<file path="config.mk">
export PLATFORM = asap7
export DESIGN_NAME = decode_exec_stage_reg
export DESIGN_NICKNAME = d
export VERILOG_FILES = /design/src/rtl/decode_exec_stage_reg.sv
export SDC_FILE = /design/constraint.sdc
export NUM_CORES = 1
export LEC_CHECK = 0
export CAP_MARGIN = 10
export CELL_PAD_IN_SITES_DETAIL_PLACEMENT = 0
export CELL_PAD_IN_SITES_GLOBAL_PLACEMENT = 1
export CORE_MARGIN = 3
export CORE_UTILIZATION = 35
export CORNER = WC
export CTS_BUF_LIST = BUFx8_ASAP7_75t_R
export CTS_CLUSTER_SIZE = 40
export DETAILED_ROUTE_END_ITERATION = 7
export DONT_BUFFER_PORTS = 1
export MAX_ROUTING_LAYER = M5
export PLACE_DENSITY = 0.63
export SYNTH_ARGS = -nofsm -noshare
export SYNTH_HDL_FRONTEND = slang
export SYNTH_SLANG_ARGS = --single-unit
</file>
<file path="constraint.sdc">
# times in ps, capacitances in fF
create_clock -name clk -period 1080 [get_ports clk]
set_input_delay 216 -clock clk [delete_from_list [all_inputs] [get_ports clk]]
set_output_delay 216 -clock clk [all_outputs]
set_load 10 [all_outputs]
</file>
<file path="src/rtl/decode_exec_stage_reg.sv">
// ---------------------------------------------------------------------------
// decode_exec_stage_reg
//   Decode->execute pipeline register with a valid/ready handshake. A
//   2-entry skid buffer lets in_ready come straight from a flop, so there is
//   no combinational path from out_ready to in_ready. The stage also supports
//   a synchronous flush and NOP bubble insertion. When downstream is ready it
//   moves 1 beat/cycle with 1 cycle of latency.
//
//   Optional feature macro: STAGE_PERF_EN (adds the stall/bubble counters)
//
// Ports
//   clk, rst_n            clock, asynchronous active-low reset
//   flush                 synchronous flush; empties the stage and drops the
//                         beat offered in the same cycle
//   in_valid / in_ready   decode-side handshake (in_ready is registered)
//   imm_in .. ctrl_in     payload from decode
//   out_valid / out_ready execute-side handshake
//   imm_ex .. ctrl_ex     registered payload; ctrl_ex is 0 (NOP) when idle
//   stall_cnt, bubble_cnt saturating perf counters (STAGE_PERF_EN only)
// ---------------------------------------------------------------------------
module decode_exec_stage_reg #(
   parameter int DATA_W     = 16,
   parameter int IMM_W      = 16,
   parameter int SHAMT_W    = 5,
   parameter int REG_ADDR_W = 3,
   parameter int CTRL_W     = 8
) (
   input  logic                  clk,
   input  logic                  rst_n,
   input  logic                  flush,
   input  logic                  in_valid,
   output logic                  in_ready,
   input  logic [IMM_W-1:0]      imm_in,
   input  logic [SHAMT_W-1:0]    shamt_in,
   input  logic [DATA_W-1:0]     rs_data_in,
   input  logic [DATA_W-1:0]     rd_data_in,
   input  logic [REG_ADDR_W-1:0] rd_in,
   input  logic [CTRL_W-1:0]     ctrl_in,
   output logic                  out_valid,
   input  logic                  out_ready,
   output logic [IMM_W-1:0]      imm_ex,
   output logic [SHAMT_W-1:0]    shamt_ex,
   output logic [DATA_W-1:0]     rs_data_ex,
   output logic [DATA_W-1:0]     rd_data_ex,
   output logic [REG_ADDR_W-1:0] rd_ex,
   output logic [CTRL_W-1:0]     ctrl_ex
`ifdef STAGE_PERF_EN
   ,
   output logic [15:0]           stall_cnt,
   output logic [15:0]           bubble_cnt
`endif
);

   localparam int PW = CTRL_W + REG_ADDR_W + 2*DATA_W + SHAMT_W + IMM_W;

   // The encoding is {main_v, skid_v}. That way out_valid and in_ready are
   // single state bits, which keeps both outputs free of glue logic.
   typedef enum logic [1:0] {
      EMPTY = 2'b00,
      ONE   = 2'b10,
      TWO   = 2'b11
   } state_e;

   state_e          state_q, state_d;
   logic [PW-1:0]   main_q, skid_q;
   logic [PW-1:0]   in_pay;
   logic [CTRL_W-1:0] ctrl_raw;
   logic            accept, fire;
   logic            ld_main_in, ld_skid_in, ld_main_skid;

   assign in_pay    = {ctrl_in, rd_in, rs_data_in, rd_data_in, shamt_in, imm_in};
   assign out_valid = state_q[1];
   assign in_ready  = ~state_q[0];
   assign accept    = in_valid & in_ready;
   assign fire      = out_valid & out_ready;

   always_comb begin
      state_d      = state_q;
      ld_main_in   = 1'b0;
      ld_skid_in   = 1'b0;
      ld_main_skid = 1'b0;
      if (flush) begin
         // A flush overrides any accept or fire in the same cycle.
         // The payload regs keep stale data, which is harmless because
         // ctrl_ex is masked while the stage is empty.
         state_d = EMPTY;
      end else begin
         unique case (state_q)
            EMPTY: if (accept) begin
               state_d    = ONE;
               ld_main_in = 1'b1;
            end
            ONE: begin
               if (accept && fire) begin
                  ld_main_in = 1'b1;
               end else if (accept) begin
                  state_d    = TWO;
                  ld_skid_in = 1'b1;
               end else if (fire) begin
                  state_d    = EMPTY;
               end
            end
            TWO: if (fire) begin
               // in_ready is low here, so no new beat can arrive alongside.
               state_d      = ONE;
               ld_main_skid = 1'b1;
            end
            default: state_d = EMPTY;
         endcase
      end
   end

   always_ff @(posedge clk or negedge rst_n) begin
      if (!rst_n) begin
         state_q <= EMPTY;
         main_q  <= '0;
         skid_q  <= '0;
      end else begin
         state_q <= state_d;
         if (ld_main_in)
            main_q <= in_pay;
         else if (ld_main_skid)
            main_q <= skid_q;
         if (ld_skid_in)
            skid_q <= in_pay;
      end
   end

   assign {ctrl_raw, rd_ex, rs_data_ex, rd_data_ex, shamt_ex, imm_ex} = main_q;
   // An idle stage presents a NOP to execute.
   assign ctrl_ex = out_valid ? ctrl_raw : '0;

`ifdef STAGE_PERF_EN
   // Flush does not affect either counter; only reset clears them.
   always_ff @(posedge clk or negedge rst_n) begin
      if (!rst_n) begin
         stall_cnt  <= '0;
         bubble_cnt <= '0;
      end else begin
         if (out_valid && !out_ready && stall_cnt != 16'hFFFF)
            stall_cnt <= stall_cnt + 16'd1;
         if (!out_valid && bubble_cnt != 16'hFFFF)
            bubble_cnt <= bubble_cnt + 16'd1;
      end
   end
`endif

endmodule

</file>
Word-level counts from Yosys, hierarchy flattened
Index checks and enable logic that the tools add are counted.

operators by class
  eq/ne operators = 6
  mux-type cells = 20
  bitwise logic cells = 3
  reduce and logical (&&, ||, !) cells = 4

operators by type and width
  kind                  count
  $mux W64              2
  $mux W2               6
  $mux W1               9
  $ne A3 B3 Y1 const B  3
  $mux W8               1
  $pmux W2 S3           1
  $eq A2 B2 Y1 const B  2
  $ne A4 B4 Y1 const B  1
  $reduce_and A4 Y1     1
  $and A1 B1 Y1         2
  $logic_not A2 Y1      1
  $pmux W1 S2           1
  $reduce_bool A2 Y1    1
  $logic_and A1 B1 Y1   1
  $not A1 Y1            1

storage, ports and cells
  flip-flop bits (word level) = 130
  input port bits = 69
  output and inout bits = 66

Logic depth before layout (Yosys ltp)
Gate-level depths: netlist (run 1).

  word-level depth = 7
  mapped depth = 6
  depth with buffers taken out = 4

Least setup slack after synthesis (run 1)
OpenSTA, ideal clock, no wires.

  kind = input-to-reg
  start = input port out_ready
  end = register main_q[43]
  library setup time = 35.4 ps
  data arrival time = 420.3 ps
  path slack = 624.4 ps
  stages = 5
  path buffers = 1
  cell sequence = INVx1 -> AOI211x1 -> NOR2x2 -> BUFx2 -> AO221x2

on the way
  word-level cells in the longest chain between the ends = 6
  elaborated cells on any way between the ends = 10
  those cells by class = mux (7); bitwise (1); reduce/logical (2)

RTL lines
  what                                            RTL line  RTL
  from (decl)                                     40        input logic out_ready,
  $and A1 B1 Y1 (*)                               75        assign fire = out_valid & out_ready;
  $logic_and A1 B1 Y1                             94        if (accept && fire) begin
  $mux W1                                         94
  $pmux W1 S2                                     88        unique case (state_q)
  $mux W1                                         82        if (flush) begin
  $mux W64 or $reduce_bool A2 Y1 (tied branches)  --
  to (signal assigned)                            121       main_q <= in_pay;
  to (signal assigned)                            123       main_q <= skid_q;
  to (decl)                                       65        logic [PW-1:0] main_q, skid_q;

Mark *: on every way between the ends. The rest lies on a longest branch, timed or not.
A chain may end at the register's enable or synchronous reset.

Worst setup path after layout (run 1)
  start = register state_q[1]
  end = register main_q[43]

on the way
  word-level cells in the longest chain between the ends = 6
  elaborated cells on any way between the ends = 13
  those cells by class = eq/ne (2); mux (7); bitwise (1); reduce/logical (3)

RTL lines
  what                                            RTL line  RTL
  from (decl)                                     64        state_e state_q, state_d;
  from (signal assigned)                          119       state_q <= state_d;
  $and A1 B1 Y1                                   75
  $logic_and A1 B1 Y1                             94
  $mux W1                                         94
  $pmux W1 S2                                     88
  $mux W1                                         82
  $mux W64 or $reduce_bool A2 Y1 (tied branches)  --

Several ways; a longest one is shown, not always the timed one.

==> summary.txt, run 1 <==
=================================================================================
Count of instances resized after the clock tree is built                        0
Slew at the pin closest to its max-slew limit                            244.8 ps
Post-layout utilization of the core                                        38.42%
Initial DRC count                                                             247
Setup repair after global routing missed its margin                         false
Register clock-pin slew on the reported worst setup and hold paths          26 ps
Hold_buf cts                                                                    0
Inserted Clock Buffers                                                         17
Largest net degree at the start of global routing                             131
Maximum clock path buffer count                                                 2
Postcts setup bufs                                                              0
CTS Sinks                                                                     130
Critical path buffer and inverter count                                         2
Clock tree from TritonCTS                                                   built
H-tree level count                                                              4
Data arrival, critical path                                                757 ps
Aggregate global-route resource usage                                      6.418%
Startpoint of the most critical register-to-register path            state_q[1]$_DFFE_PN0P_
Crit Reg-Reg Endpoint                                                main_q[43]$_DFFE_PN0P_
Sum of net half-perimeters after detailed placement                       1420 um
Post-detailed-route via-to-cell ratio                                       6.917
Power per cell area                                                  3443 nW/um^2
Total Negative Setup Slacks                                                  0 ps
Fraction of final layout cells sized beyond drive strength 1               15.99%
Maximum VDD drop                                                        0.9227 mV
Worst-case reg-to-reg path depth                                                5
Slew headroom                                                              23.49%
Area enclosed by the die boundary                                      483.0 um^2
Antenna Nets Post-Route                                                         0
Floorplan die height                                                     21.98 um
Worst stage delay on the critical path                                     169 ps
Final critical-path share of the clock period                              64.64%
Synthesized instance count                                                    569
Inserted Diodes                                                                 0
Number of top-level pins                                                      135
Max Slew Vio Count                                                              0
Number of remaining DRC errors                                                  0
Worst Path Required                                                       1138 ps
Slowest stage cell, crit path                                        DFFASRHQNx1_ASAP7_75t_R
X dimension of the die                                                   21.98 um
Capturing element type of the critical path                                  flop
Crit path max-delay family                                           buffers and inverters
Final Net Count                                                               700
Status                                                                  completed
Number of optimization iterations in the first detailed-route pass              5
Netlist area before placement                                          89.35 um^2
Global placer's final weighted congestion                                  0.5463
Area inside the core boundary                                          249.5 um^2
Effective utilization at floorplan                                         35.82%
Port bufs                                                                       0
Max Freq                                                                1.432 GHz
Mean instance size in the synthesized netlist                         0.1570 um^2
Sequential element share of the synthesized area                           55.16%
Shortest clock period the worst path allows after layout                 698.1 ps
Critical path startpoint category                                            flop
Synth warnings                                                                  1
Cell chain of the critical path                                      INVx2 > AOI211x1 > NOR2x2 > BUFx2 > AO221x2
Critical path start-end classification                               flop to flop
Max Fanout on Critical Path                                                    32
Leakage                                                                  739.8 nW
Synth cell types                                                               22
Register-to-Register Setup Slack                                           382 ps
Std cell rows                                                                  58
Post-Route Skew                                                          6.801 ps
Skew-Pair Late Insertion Delay                                              91 ps
Path class of the lowest-slack min-delay path                        input port to async pin
Total global routing overflow                                                   0
Number of global-route vias before repair                                    4757
Hold violation count in the final report                                        0
Maxcap violations                                                               0
Total via count in the routed design                                         5257
Routed WL                                                                 2012 um
FF+latch count, synth                                                         130
First-pass GRT wire length                                                2946 um
Number of setup violations in the final report                                  0
Routed len/inst                                                          2.647 um
Worst hold slack                                                         94.44 ps
Synth-to-layout area growth                                                7.262%
Clock tree root buffer cell                                          BUFx8_ASAP7_75t_R
=================================================================================
-- power breakdown --
| part | leakage (nW) | total, mW | switching (mW) | internal (mW) |
|---|---|---|---|---|
| Combinational | 349 | 0.0846 | 0.0562 | 0.0281 |
| Sequential | 307 | 0.145 | 0.0167 | 0.128 |
| Clock | 83.8 | 0.100 | 0.0480 | 0.0520 |
| Total | 740 | 0.330 | 0.121 | 0.208 |
-- cell usage in the layout (no fill, tap or decap) --
| cell type | instances |
|---|---|
| OR4x1_ASAP7_75t_R | 1 |
| AO21x1_ASAP7_75t_R | 65 |
| AND2x2_ASAP7_75t_R | 2 |
| BUFx2_ASAP7_75t_R | 1 |
| INVx1_ASAP7_75t_R | 67 |
| AO221x2_ASAP7_75t_R | 58 |
| INVx4_ASAP7_75t_R | 5 |
| NOR2x1_ASAP7_75t_R | 135 |
| BUFx5_ASAP7_75t_R | 2 |
| DFFASRHQNx1_ASAP7_75t_R | 130 |
| AND3x1_ASAP7_75t_R | 1 |
| AOI211x1_ASAP7_75t_R | 1 |
| AO221x1_ASAP7_75t_R | 4 |
| INVx6_ASAP7_75t_R | 3 |
| NAND2x1_ASAP7_75t_R | 1 |
| AO21x2_ASAP7_75t_R | 2 |
| TIEHIx1_ASAP7_75t_R | 130 |
| INVx5_ASAP7_75t_R | 2 |
| AND4x1_ASAP7_75t_R | 3 |
| BUFx3_ASAP7_75t_R | 3 |
| AOI21x1_ASAP7_75t_R | 3 |
| INVx2_ASAP7_75t_R | 2 |
| NOR2x2_ASAP7_75t_R | 1 |
| OA211x2_ASAP7_75t_R | 1 |
| CKINVDCx6p67_ASAP7_75t_R | 1 |
| INVx3_ASAP7_75t_R | 1 |
| BUFx8_ASAP7_75t_R | 19 |
-- worst max-delay path by stage --
stage                     slack [ps]              startpoint                     end  cells past startpoint
after floorplan                  624               out_ready  main_q[43]$_DFFE_PN0P_                      5
after detailed placement         383  state_q[1]$_DFFE_PN0P_  main_q[48]$_DFFE_PN0P_                      5
after global placement           392  state_q[1]$_DFFE_PN0P_  main_q[44]$_DFFE_PN0P_                      5
after CTS                        378  state_q[1]$_DFFE_PN0P_  main_q[46]$_DFFE_PN0P_                      5
final                            382  state_q[1]$_DFFE_PN0P_  main_q[43]$_DFFE_PN0P_                      5
after global routing             346  state_q[1]$_DFFE_PN0P_  main_q[47]$_DFFE_PN0P_                      5
-- cell usage after synthesis (all sizes together) --
cell	instances	area, um^2
NOR2	136	11.96
DFFASRHQN	130	49.28
BUF	92	7.902
INV	68	2.989
AO21	67	5.890
AO221	62	9.885
AND4	3	0.3062
AOI21	3	0.3499
AND2	2	0.1750
AND3	1	0.08748
AOI211	1	0.1750
NAND2	1	0.08748
OA211	1	0.1166
OR4	1	0.1021
TIEHI	1	0.04374
-- stage by stage --
step / instance area [um^2] / setup WS [ps] / cells / power, mW
final: 95.83 / 381.9 / 760 / 0.3299
after detailed placement: 91.04 / 382.6 / 728 / 0.2327
after CTS: 95.83 / 378.3 / 760 / 0.3334
after floorplan: 94.99 / 624.4 / 698 / 0.2337
after global placement: 91.04 / 392.5 / 728 / 0.2314
after global routing: 95.83 / 346.0 / 760 / 0.3411
-- cells by family (layout without fill, tap and decap cells) --
kind of cell | after synthesis | in the layout | share of synthesized area (%)
buf+inv | 160 | 106 | 12.19
simple gates | 144 | 144 | 14.23
other cells | 1 | 130 | 0.04896
flops | 130 | 130 | 55.16
compound gates | 134 | 134 | 18.37
-- flip-flops by register name, summed over array words and instances (netlist names) --
register and cells:
state_q 2, main_q 64, skid_q 64
-- area by class of cell --
cell class                      instances  area (um^2)
Clock buffer                           19        3.324
Clock inverter                         13        1.473
Fill cell                            1183        153.6
Inverter                               68        2.989
Multi-Input combinational cell        278        29.13
Sequential cell                       130        49.28
Tap cell                              116        3.383
Tie cell                              130        5.686
Timing Repair Buffer                    6       0.5686
-- layer usage --
layer / vias up / wire [um] / track usage [%]
M4: 89 / 359 / 4.406
M5: 0 / 145 / 2.232
M3: 378 / 841 / 8.470
M2: 2970 / 664 / 9.501
M1: 1820 / - / -
M6: 0 / 0 / -
M7: - / 0 / -
No activity file was read; power rests on OpenSTA's default activity.
==> inputs of run 2 (changes only) <==
Settings changed: ABC_AREA set to 1, PLACE_DENSITY 0.63 to 0.62.
Clock period 1080 ps to 670 ps, I/O delays scaled along.
==> run 2 against run 1 <==
  * Count of clock-buffer cells in the layout is 3 higher
  * Largest cell class is now multi-input gates
  * Clock power is 56% higher
  * Sequential power is 88% higher
  * Critical endpoint is now main_q[45]$_DFFE_PN0P_
==> summary.txt, run 2 <==
=====================================================================================
Global placer's final weighted congestion                                      0.5489   was 0.5463
Startpoint of the most critical register-to-register path                state_q[1]$_DFFE_PN0P_   unchanged
Initial DRC count                                                                  80   was 247
Register-to-Register Setup Slack                                                86 ps   was 382 ps
Finished layout cell area                                                  130.7 um^2   was 95.83 um^2
Number of remaining DRC errors                                                      0   unchanged
Register clock-pin slew on the reported worst setup and hold paths              22 ps   was 26 ps
Share of synthesized flip-flops with an asynchronous set or reset              100.0%   unchanged
Total Negative Setup Slacks                                                      0 ps   unchanged
Adder and majority cell fraction of the synthesized area                           0%   unchanged
Crit Reg-Reg Endpoint                                                    main_q[45]$_DFFE_PN0P_   was main_q[43]$_DFFE_PN0P_
Sequential element share of the synthesized area                               39.93%   was 55.16%
Switch share                                                                   40.90%   was 36.64%
Leading cell types in the layout, fill and taps excluded                 AOI21x1_ASAP7_75t_R (131), DFFASRHQNx1_ASAP7_75t_R (130), TIEHIx1_ASAP7_75t_R (130)   was NOR2x1_ASAP7_75t_R (135), DFFASRHQNx1_ASAP7_75t_R (130), TIEHIx1_ASAP7_75t_R (130)
Worst Path Required                                                            750 ps   was 1138 ps
Setup repair after global routing missed its margin                             false   unchanged
Leakage                                                                       1065 nW   was 739.8 nW
Total global routing overflow                                                       0   unchanged
Antenna Nets Post-Route                                                             0   unchanged
Critical path start-end classification                                   flop to flop   unchanged
Most common library cell in the layout ignoring fill and taps            AOI21x1_ASAP7_75t_R   was NOR2x1_ASAP7_75t_R
Mean instance size in the synthesized netlist                             0.1712 um^2   was 0.1570 um^2
Total power                                                                 0.6816 mW   was 0.3299 mW
Number of global-route vias before repair                                        5648   was 4757
Fraction of final layout cells sized beyond drive strength 1                   22.42%   was 15.99%
Register share of total power                                                   40.1%   was 44.0%
Netlist area before placement                                              123.4 um^2   was 89.35 um^2
Area leader, netlist                                                     DFFASRHQNx1_ASAP7_75t_R   unchanged
Largest family of logic cells by synthesized area                        simple AND/OR/NAND/NOR gates   was compound AO/OA/AOI/OAI gates
X dimension of the die                                                       24.78 um   was 21.98 um
Post-detailed-route via-to-cell ratio                                           6.489   was 6.917
Skew-Pair Late Insertion Delay                                                  91 ps   about the same
Synth-to-layout area growth                                                    5.884%   was 7.262%
Slew at the pin closest to its max-slew limit                                290.2 ps   was 244.8 ps
Number of setup violations in the final report                                      0   unchanged
Critical path startpoint category                                                flop   unchanged
FF+latch count, synth                                                             130   unchanged
Top cell type's share of synthesized area                                      39.93%   was 55.16%
Synthesized-area fraction occupied by ao, oa, aoi and oai cells                12.64%   was 18.37%
Clock tree from TritonCTS                                                       built   unchanged
Aggregate global-route resource usage                                          6.457%   was 6.418%
Synth cell types                                                                   23   was 22
Port bufs                                                                           0   unchanged
Largest net degree at the start of global routing                                 131   unchanged
H-tree level count                                                                  4   unchanged
Clock tree root buffer cell                                              BUFx8_ASAP7_75t_R   unchanged
Post-synthesis share of cell area spent on and, or, nand and nor gates         36.77%   was 14.23%
Area enclosed by the die boundary                                          613.9 um^2   was 483.0 um^2
Post-placement cell area                                                   125.9 um^2   was 91.04 um^2
Max Fanout on Critical Path                                                        29   was 32
Final Net Count                                                                   860   was 700
Number of optimization iterations in the first detailed-route pass                  4   was 5
Hold violation count in the final report                                            0   unchanged
Synthesized instance count                                                        721   was 569
Psw                                                                         0.2788 mW   was 0.1209 mW
Area inside the core boundary                                              344.0 um^2   was 249.5 um^2
Maxcap violations                                                                   0   unchanged
Hold_buf cts                                                                        0   unchanged
Critical path buffer and inverter count                                             3   was 2
Data arrival, critical path                                                    664 ps   was 757 ps
Crit path max-delay family                                               buffers and inverters   unchanged
Cell repeated most along the worst path                                  NAND2x2_ASAP7_75t_R
Max Freq                                                                    1.713 GHz   was 1.432 GHz
Std cell rows                                                                      68   was 58
Sum of net half-perimeters after detailed placement                           1772 um   was 1420 um
Inserted Clock Buffers                                                             17   unchanged
Combinational power share                                                       36.9%   was 25.6%
Effective utilization at floorplan                                             35.87%   was 35.82%
Maximum clock path buffer count                                                     2   unchanged
Slew headroom                                                                  9.322%   was 23.49%
Slowest stage cell, crit path                                            DFFASRHQNx1_ASAP7_75t_R   unchanged
Number of top-level pins                                                          135   unchanged
Clk pwr share                                                                   22.9%   was 30.3%
Flip-flop cell with the highest count after synthesis                    DFFASRHQNx1_ASAP7_75t_R   unchanged
Layout filler cell count                                                         1589   was 1183
Top flop regs                                                            main_q: 64 flops, skid_q: 64 flops, state_q: 2 flops   unchanged
Inserted Diodes                                                                     0   unchanged
Most frequent cell after synthesis                                       AOI21x1_ASAP7_75t_R   was NOR2x1_ASAP7_75t_R
Cell chain of the critical path                                          INVx3 > NAND2x2 > BUFx6f > BUFx24 > NOR3x1 > AOI21x1 > NAND2x2   was INVx2 > AOI211x1 > NOR2x2 > BUFx2 > AO221x2
Most used standard cells in the synthesized netlist                      AOI21x1_ASAP7_75t_R (131), DFFASRHQNx1_ASAP7_75t_R (130), NOR2x1_ASAP7_75t_R (82), BUFx2_ASAP7_75t_R (71), INVx1_ASAP7_75t_R (68)   was NOR2x1_ASAP7_75t_R (135), DFFASRHQNx1_ASAP7_75t_R (130), INVx1_ASAP7_75t_R (67), AO21x1_ASAP7_75t_R (65), BUFx2_ASAP7_75t_R (64)
Capturing element type of the critical path                                      flop   unchanged
Final critical-path share of the clock period                                  87.14%   was 64.64%
CTS Sinks                                                                         130   unchanged
Max Slew Vio Count                                                                  0   unchanged
Postcts setup bufs                                                                  0   unchanged
Worst-case reg-to-reg path depth                                                    7   was 5
First-pass GRT wire length                                                    3708 um   was 2946 um
Count of instances resized after the clock tree is built                            0   unchanged
Maximum VDD drop                                                             1.318 mV   was 0.9227 mV
Total via count in the routed design                                             6093   was 5257
Internal power contribution                                                 0.4018 mW   was 0.2083 mW
Parity-gate share of the synthesized area counting xor and xnor cells              0%   unchanged
Status                                                                      completed   unchanged
Post-Route Skew                                                              5.486 ps   was 6.801 ps
Routed len/inst                                                              2.596 um   was 2.647 um
Routed WL                                                                     2438 um   was 2012 um
Shortest clock period the worst path allows after layout                     583.8 ps   was 698.1 ps
Worst stage delay on the critical path                                         119 ps   was 169 ps
Synth warnings                                                                      1   unchanged
Power per cell area                                                      5217 nW/um^2   was 3443 nW/um^2
Path class of the lowest-slack min-delay path                            input port to async pin   unchanged
Floorplan die height                                                         24.78 um   was 21.98 um
Area contributors post-synth                                             DFFASRHQNx1_ASAP7_75t_R (40%), NAND3x2_ASAP7_75t_R (14%), AOI21x1_ASAP7_75t_R (12%), NOR3x1_ASAP7_75t_R (8.1%), NAND2x2_ASAP7_75t_R (7.4%)   was DFFASRHQNx1_ASAP7_75t_R (55%), NOR2x1_ASAP7_75t_R (13%), AO221x2_ASAP7_75t_R (10%), AO21x1_ASAP7_75t_R (6.4%), BUFx2_ASAP7_75t_R (5.2%)
=====================================================================================
run 2: cell type report:
| cell class | instances | area (um^2) | area share, % |
|---|---|---|---|
| repair buffers | 26 | 3.208 | 2.455 |
| tie cells | 130 | 5.686 | 4.352 |
| multi-input cells | 415 | 60.97 | 46.66 |
| inverters | 71 | 3.208 | 2.455 |
| flip-flops and latches | 130 | 49.28 | 37.71 |
| clock inverters | 9 | 0.4957 | 0.3794 |
| clock buffers | 22 | 3.849 | 2.946 |
| well taps | 136 | 3.966 | 3.035 |
run 2: cells by family (layout without fill, tap and decap cells):
kind of cell | Yosys count | count (layout)
compound gates | 134 | 134
flops | 130 | 130
other cells | 1 | 130
buf+inv | 175 | 128
simple gates | 281 | 281
run 2: how the worst max path moves through the flow:
stage | cells after the start | end | from
global placement | 7 | main_q[13]$_DFFE_PN0P_ | state_q[1]$_DFFE_PN0P_
detailed placement | 7 | main_q[7]$_DFFE_PN0P_ | state_q[1]$_DFFE_PN0P_
global route | 7 | main_q[45]$_DFFE_PN0P_ | state_q[1]$_DFFE_PN0P_
finish | 7 | main_q[45]$_DFFE_PN0P_ | state_q[1]$_DFFE_PN0P_
floorplan | 8 | main_q[0]$_DFFE_PN0P_ | state_q[0]$_DFFE_PN0P_
CTS | 7 | main_q[7]$_DFFE_PN0P_ | state_q[1]$_DFFE_PN0P_
run 2: per-stage QoR:
stage          setup WS [ps]  hold WS [ps]  std cells  utilization, %
4_1_cts                111.1         8.017        938           37.85
6_report               86.17         14.34        939           37.98
3_5_place_dp           112.9         84.26        907           36.59
5_1_grt                64.81         4.927        939           37.98
3_3_place_gp           119.2         83.74        907           36.59
2_1_floorplan          207.5         80.16        850               -
run 2: layer usage:
layer,wire (um),global-route usage (%)
M7,0,-
M6,0,-
M5,222,3.048
M4,249,2.864
M3,1070,8.659
M2,895,10.08
run 2: power by group through the flow:
stage / Sequential, mW / Clock (mW) / Combinational (mW)
after floorplan: 0.274 / 0 / 0.258
after global placement: 0.277 / 0 / 0.254
after detailed placement: 0.277 / 0 / 0.256
after CTS: 0.274 / 0.161 / 0.256
after global routing: 0.277 / 0.167 / 0.265
final: 0.273 / 0.156 / 0.252
==> inputs of run 3 (changes only) <==
Settings changed: CORE_UTILIZATION 35 to 45, PLACE_DENSITY 0.62 to 0.75.
==> run 3 against run 2 <==
  * Largest power group unchanged
  * Clock skew grew 0.084 ps
  * Routed wire length decreased by 4.0%
  * Fmax up 3.4%
  * Utilization increased by 10 points
  * Final area down 0.98%
  * Clock power fell by 3%
==> summary.txt, run 3 (synthesis gave the netlist of run 2 again) <==
=================================================================================
Status                                                                  completed   unchanged
Number of setup violations in the final report                                  0   unchanged
Layout filler cell count                                                     1309   was 1589
Skew-Pair Late Insertion Delay                                              90 ps   was 91 ps
Final critical-path share of the clock period                              84.27%   was 87.14%
H-tree level count                                                              4   unchanged
Routed length on M3                                                       1145 um   was 1070 um
Length of routed wiring on M2                                              738 um   was 895 um
Count of instances resized after the clock tree is built                        0   unchanged
Floorplan die height                                                     22.56 um   was 24.78 um
Aggregate global-route resource usage                                      7.379%   was 6.457%
Maxcap violations                                                               0   unchanged
Global placer's final weighted congestion                                  0.5806   was 0.5489
Effective utilization at floorplan                                         46.10%   was 35.87%
Synth-to-layout area growth                                                4.844%   was 5.884%
Clock tree root buffer cell                                          BUFx8_ASAP7_75t_R   unchanged
Max Freq                                                                1.771 GHz   was 1.713 GHz
Number of optimization iterations in the first detailed-route pass              4   unchanged
Max Slew Vio Count                                                              0   unchanged
CTS Sinks                                                                     130   unchanged
Critical path buffer and inverter count                                         3   unchanged
Maximum clock path buffer count                                                 2   unchanged
Area of all sequential standard cells                                  49.28 um^2   unchanged
Leakage                                                                   1044 nW   was 1065 nW
Postcts setup bufs                                                              0   unchanged
Hold violation count in the final report                                        0   unchanged
Max Fanout on Critical Path                                                    22   was 29
Area inside the core boundary                                          267.7 um^2   was 344.0 um^2
Number of top-level pins                                                      135   unchanged
Slowest stage cell, crit path                                        DFFASRHQNx1_ASAP7_75t_R   unchanged
Hold_buf cts                                                                    0   unchanged
Post-Route Skew                                                          5.570 ps   was 5.486 ps
Routed WL                                                                 2340 um   was 2438 um
Most common library cell in the layout ignoring fill and taps        AOI21x1_ASAP7_75t_R   unchanged
Shortest clock period the worst path allows after layout                 564.6 ps   was 583.8 ps
Power per cell area                                                  5237 nW/um^2   was 5217 nW/um^2
Total via count in the routed design                                         6165   was 6093
Std cell rows                                                                  60   was 68
First-pass GRT wire length                                                3591 um   was 3708 um
Worst hold slack                                                         12.64 ps   was 14.34 ps
Post-detailed-route via-to-cell ratio                                       6.687   was 6.489
Antenna Nets Post-Route                                                         0   unchanged
Routed length on M4                                                        270 um   was 249 um
Register-to-Register Setup Slack                                           105 ps   was 86 ps
Sum of net half-perimeters after detailed placement                       1808 um   was 1772 um
Worst-case reg-to-reg path depth                                                7   unchanged
Cell repeated most along the worst path                              NAND2x2_ASAP7_75t_R   unchanged
Data arrival, critical path                                                623 ps   was 664 ps
Area taken by multi-input logic gates                                  60.97 um^2   unchanged
Leading cell types in the layout, fill and taps excluded             AOI21x1_ASAP7_75t_R (131), DFFASRHQNx1_ASAP7_75t_R (130), TIEHIx1_ASAP7_75t_R (130)   unchanged
Crit path max-delay family                                           simple AND/OR/NAND/NOR gates   was buffers and inverters
Area enclosed by the die boundary                                      509.0 um^2   was 613.9 um^2
Routed len/inst                                                          2.538 um   was 2.596 um
Clock tree from TritonCTS                                                   built   unchanged
Critical path startpoint category                                            flop   unchanged
X dimension of the die                                                   22.56 um   was 24.78 um
Cell chain of the critical path                                      INVx3 > NAND2x2 > INVx2 > NAND2x2 > BUFx6f > NAND3x2 > NAND2x2   was INVx3 > NAND2x2 > BUFx6f > BUFx24 > NOR3x1 > AOI21x1 > NAND2x2
Final Net Count                                                               859   was 860
Critical path start-end classification                               flop to flop   unchanged
Total global routing overflow                                                   0   unchanged
Crit Reg-Reg Endpoint                                                main_q[51]$_DFFE_PN0P_   was main_q[45]$_DFFE_PN0P_
Final WS setup                                                           105.4 ps   was 86.17 ps
Initial DRC count                                                             103   was 80
Setup repair after global routing missed its margin                         false   unchanged
Total Negative Setup Slacks                                                  0 ps   unchanged
Maximum VDD drop                                                         2.578 mV   was 1.318 mV
Number of global-route vias before repair                                    6040   was 5648
Port bufs                                                                       0   unchanged
Fraction of final layout cells sized beyond drive strength 1               22.82%   was 22.42%
Path class of the lowest-slack min-delay path                        input port to async pin   unchanged
Worst Path Required                                                        729 ps   was 750 ps
Inserted Diodes                                                                 0   unchanged
Register clock-pin slew on the reported worst setup and hold paths          25 ps   was 22 ps
Post-placement worst setup slack                                         110.5 ps   was 112.9 ps
Startpoint of the most critical register-to-register path            state_q[1]$_DFFE_PN0P_   unchanged
Number of remaining DRC errors                                                  0   unchanged
Top flop regs                                                        main_q: 64 flops, skid_q: 64 flops, state_q: 2 flops   unchanged
Worst stage delay on the critical path                                     127 ps   was 119 ps
Largest net degree at the start of global routing                             131   unchanged
Inserted Clock Buffers                                                         17   unchanged
Capturing element type of the critical path                                  flop   unchanged
Slew at the pin closest to its max-slew limit                            290.6 ps   was 290.2 ps
Slew headroom                                                              9.182%   was 9.322%
=================================================================================
==> run 3: cell types whose count changed in the layout (fill, tap and decap cells not counted), moves of 2 or more <==
cell,previous run,this run
BUFx2_ASAP7_75t_R,6,8
BUFx3_ASAP7_75t_R,5,7
BUFx6f_ASAP7_75t_R,9,5
BUFx8_ASAP7_75t_R,22,18
INVx1_ASAP7_75t_R,73,69
INVx3_ASAP7_75t_R,4,7
INVx4_ASAP7_75t_R,0,2
INVx5_ASAP7_75t_R,1,4
==> run 3: final cells by class <==
cell class,count,area share [%]
clock buffer,18,2.434
clock inverter,13,0.8339
inverter,71,2.479
multi-input combinational,415,47.13
sequential,130,38.09
tap,120,2.705
tie,130,4.395
timing repair buffer,25,1.938
==> run 3: stage by stage <==
stage	power [mW]	util [%]	area, um^2	std cells
finish	0.6776	48.33	129.4	922
global route	0.7012	48.33	129.4	922
CTS	0.6854	48.33	129.4	922
detailed placement	0.5339	46.75	125.2	891
global placement	0.5295	46.75	125.2	891
floorplan	0.5328	-	129.0	850
==> run 3: power by group <==
group / internal, mW / total (mW) / leakage (nW) / switching (mW)
clock network: 0.0781 / 0.152 / 76.4 / 0.0741
logic: 0.0735 / 0.251 / 640 / 0.177
registers: 0.238 / 0.274 / 328 / 0.0363
total: 0.389 / 0.678 / 1040 / 0.287
==> run 3: how the worst max path moves through the flow <==
stage	start	endpoint	depth (start not counted)
final	state_q[1]$_DFFE_PN0P_	main_q[51]$_DFFE_PN0P_	7
after CTS	state_q[1]$_DFFE_PN0P_	main_q[53]$_DFFE_PN0P_	7
after detailed placement	state_q[1]$_DFFE_PN0P_	main_q[56]$_DFFE_PN0P_	7
after global routing	state_q[1]$_DFFE_PN0P_	main_q[50]$_DFFE_PN0P_	7
after global placement	state_q[1]$_DFFE_PN0P_	main_q[50]$_DFFE_PN0P_	7
after floorplan	state_q[0]$_DFFE_PN0P_	main_q[0]$_DFFE_PN0P_	8
==> run 3: routing by layer <==
| metal | track usage [%] | up-vias | part of all wire, % |
|---|---|---|---|
| M1 | - | 2213 | - |
| M2 | 10.24 | 3555 | 32 |
| M3 | 11.40 | 293 | 49 |
| M4 | 3.405 | 104 | 12 |
| M5 | 2.794 | 0 | 7.9 |
| M6 | - | 0 | 0 |
| M7 | - | - | 0 |
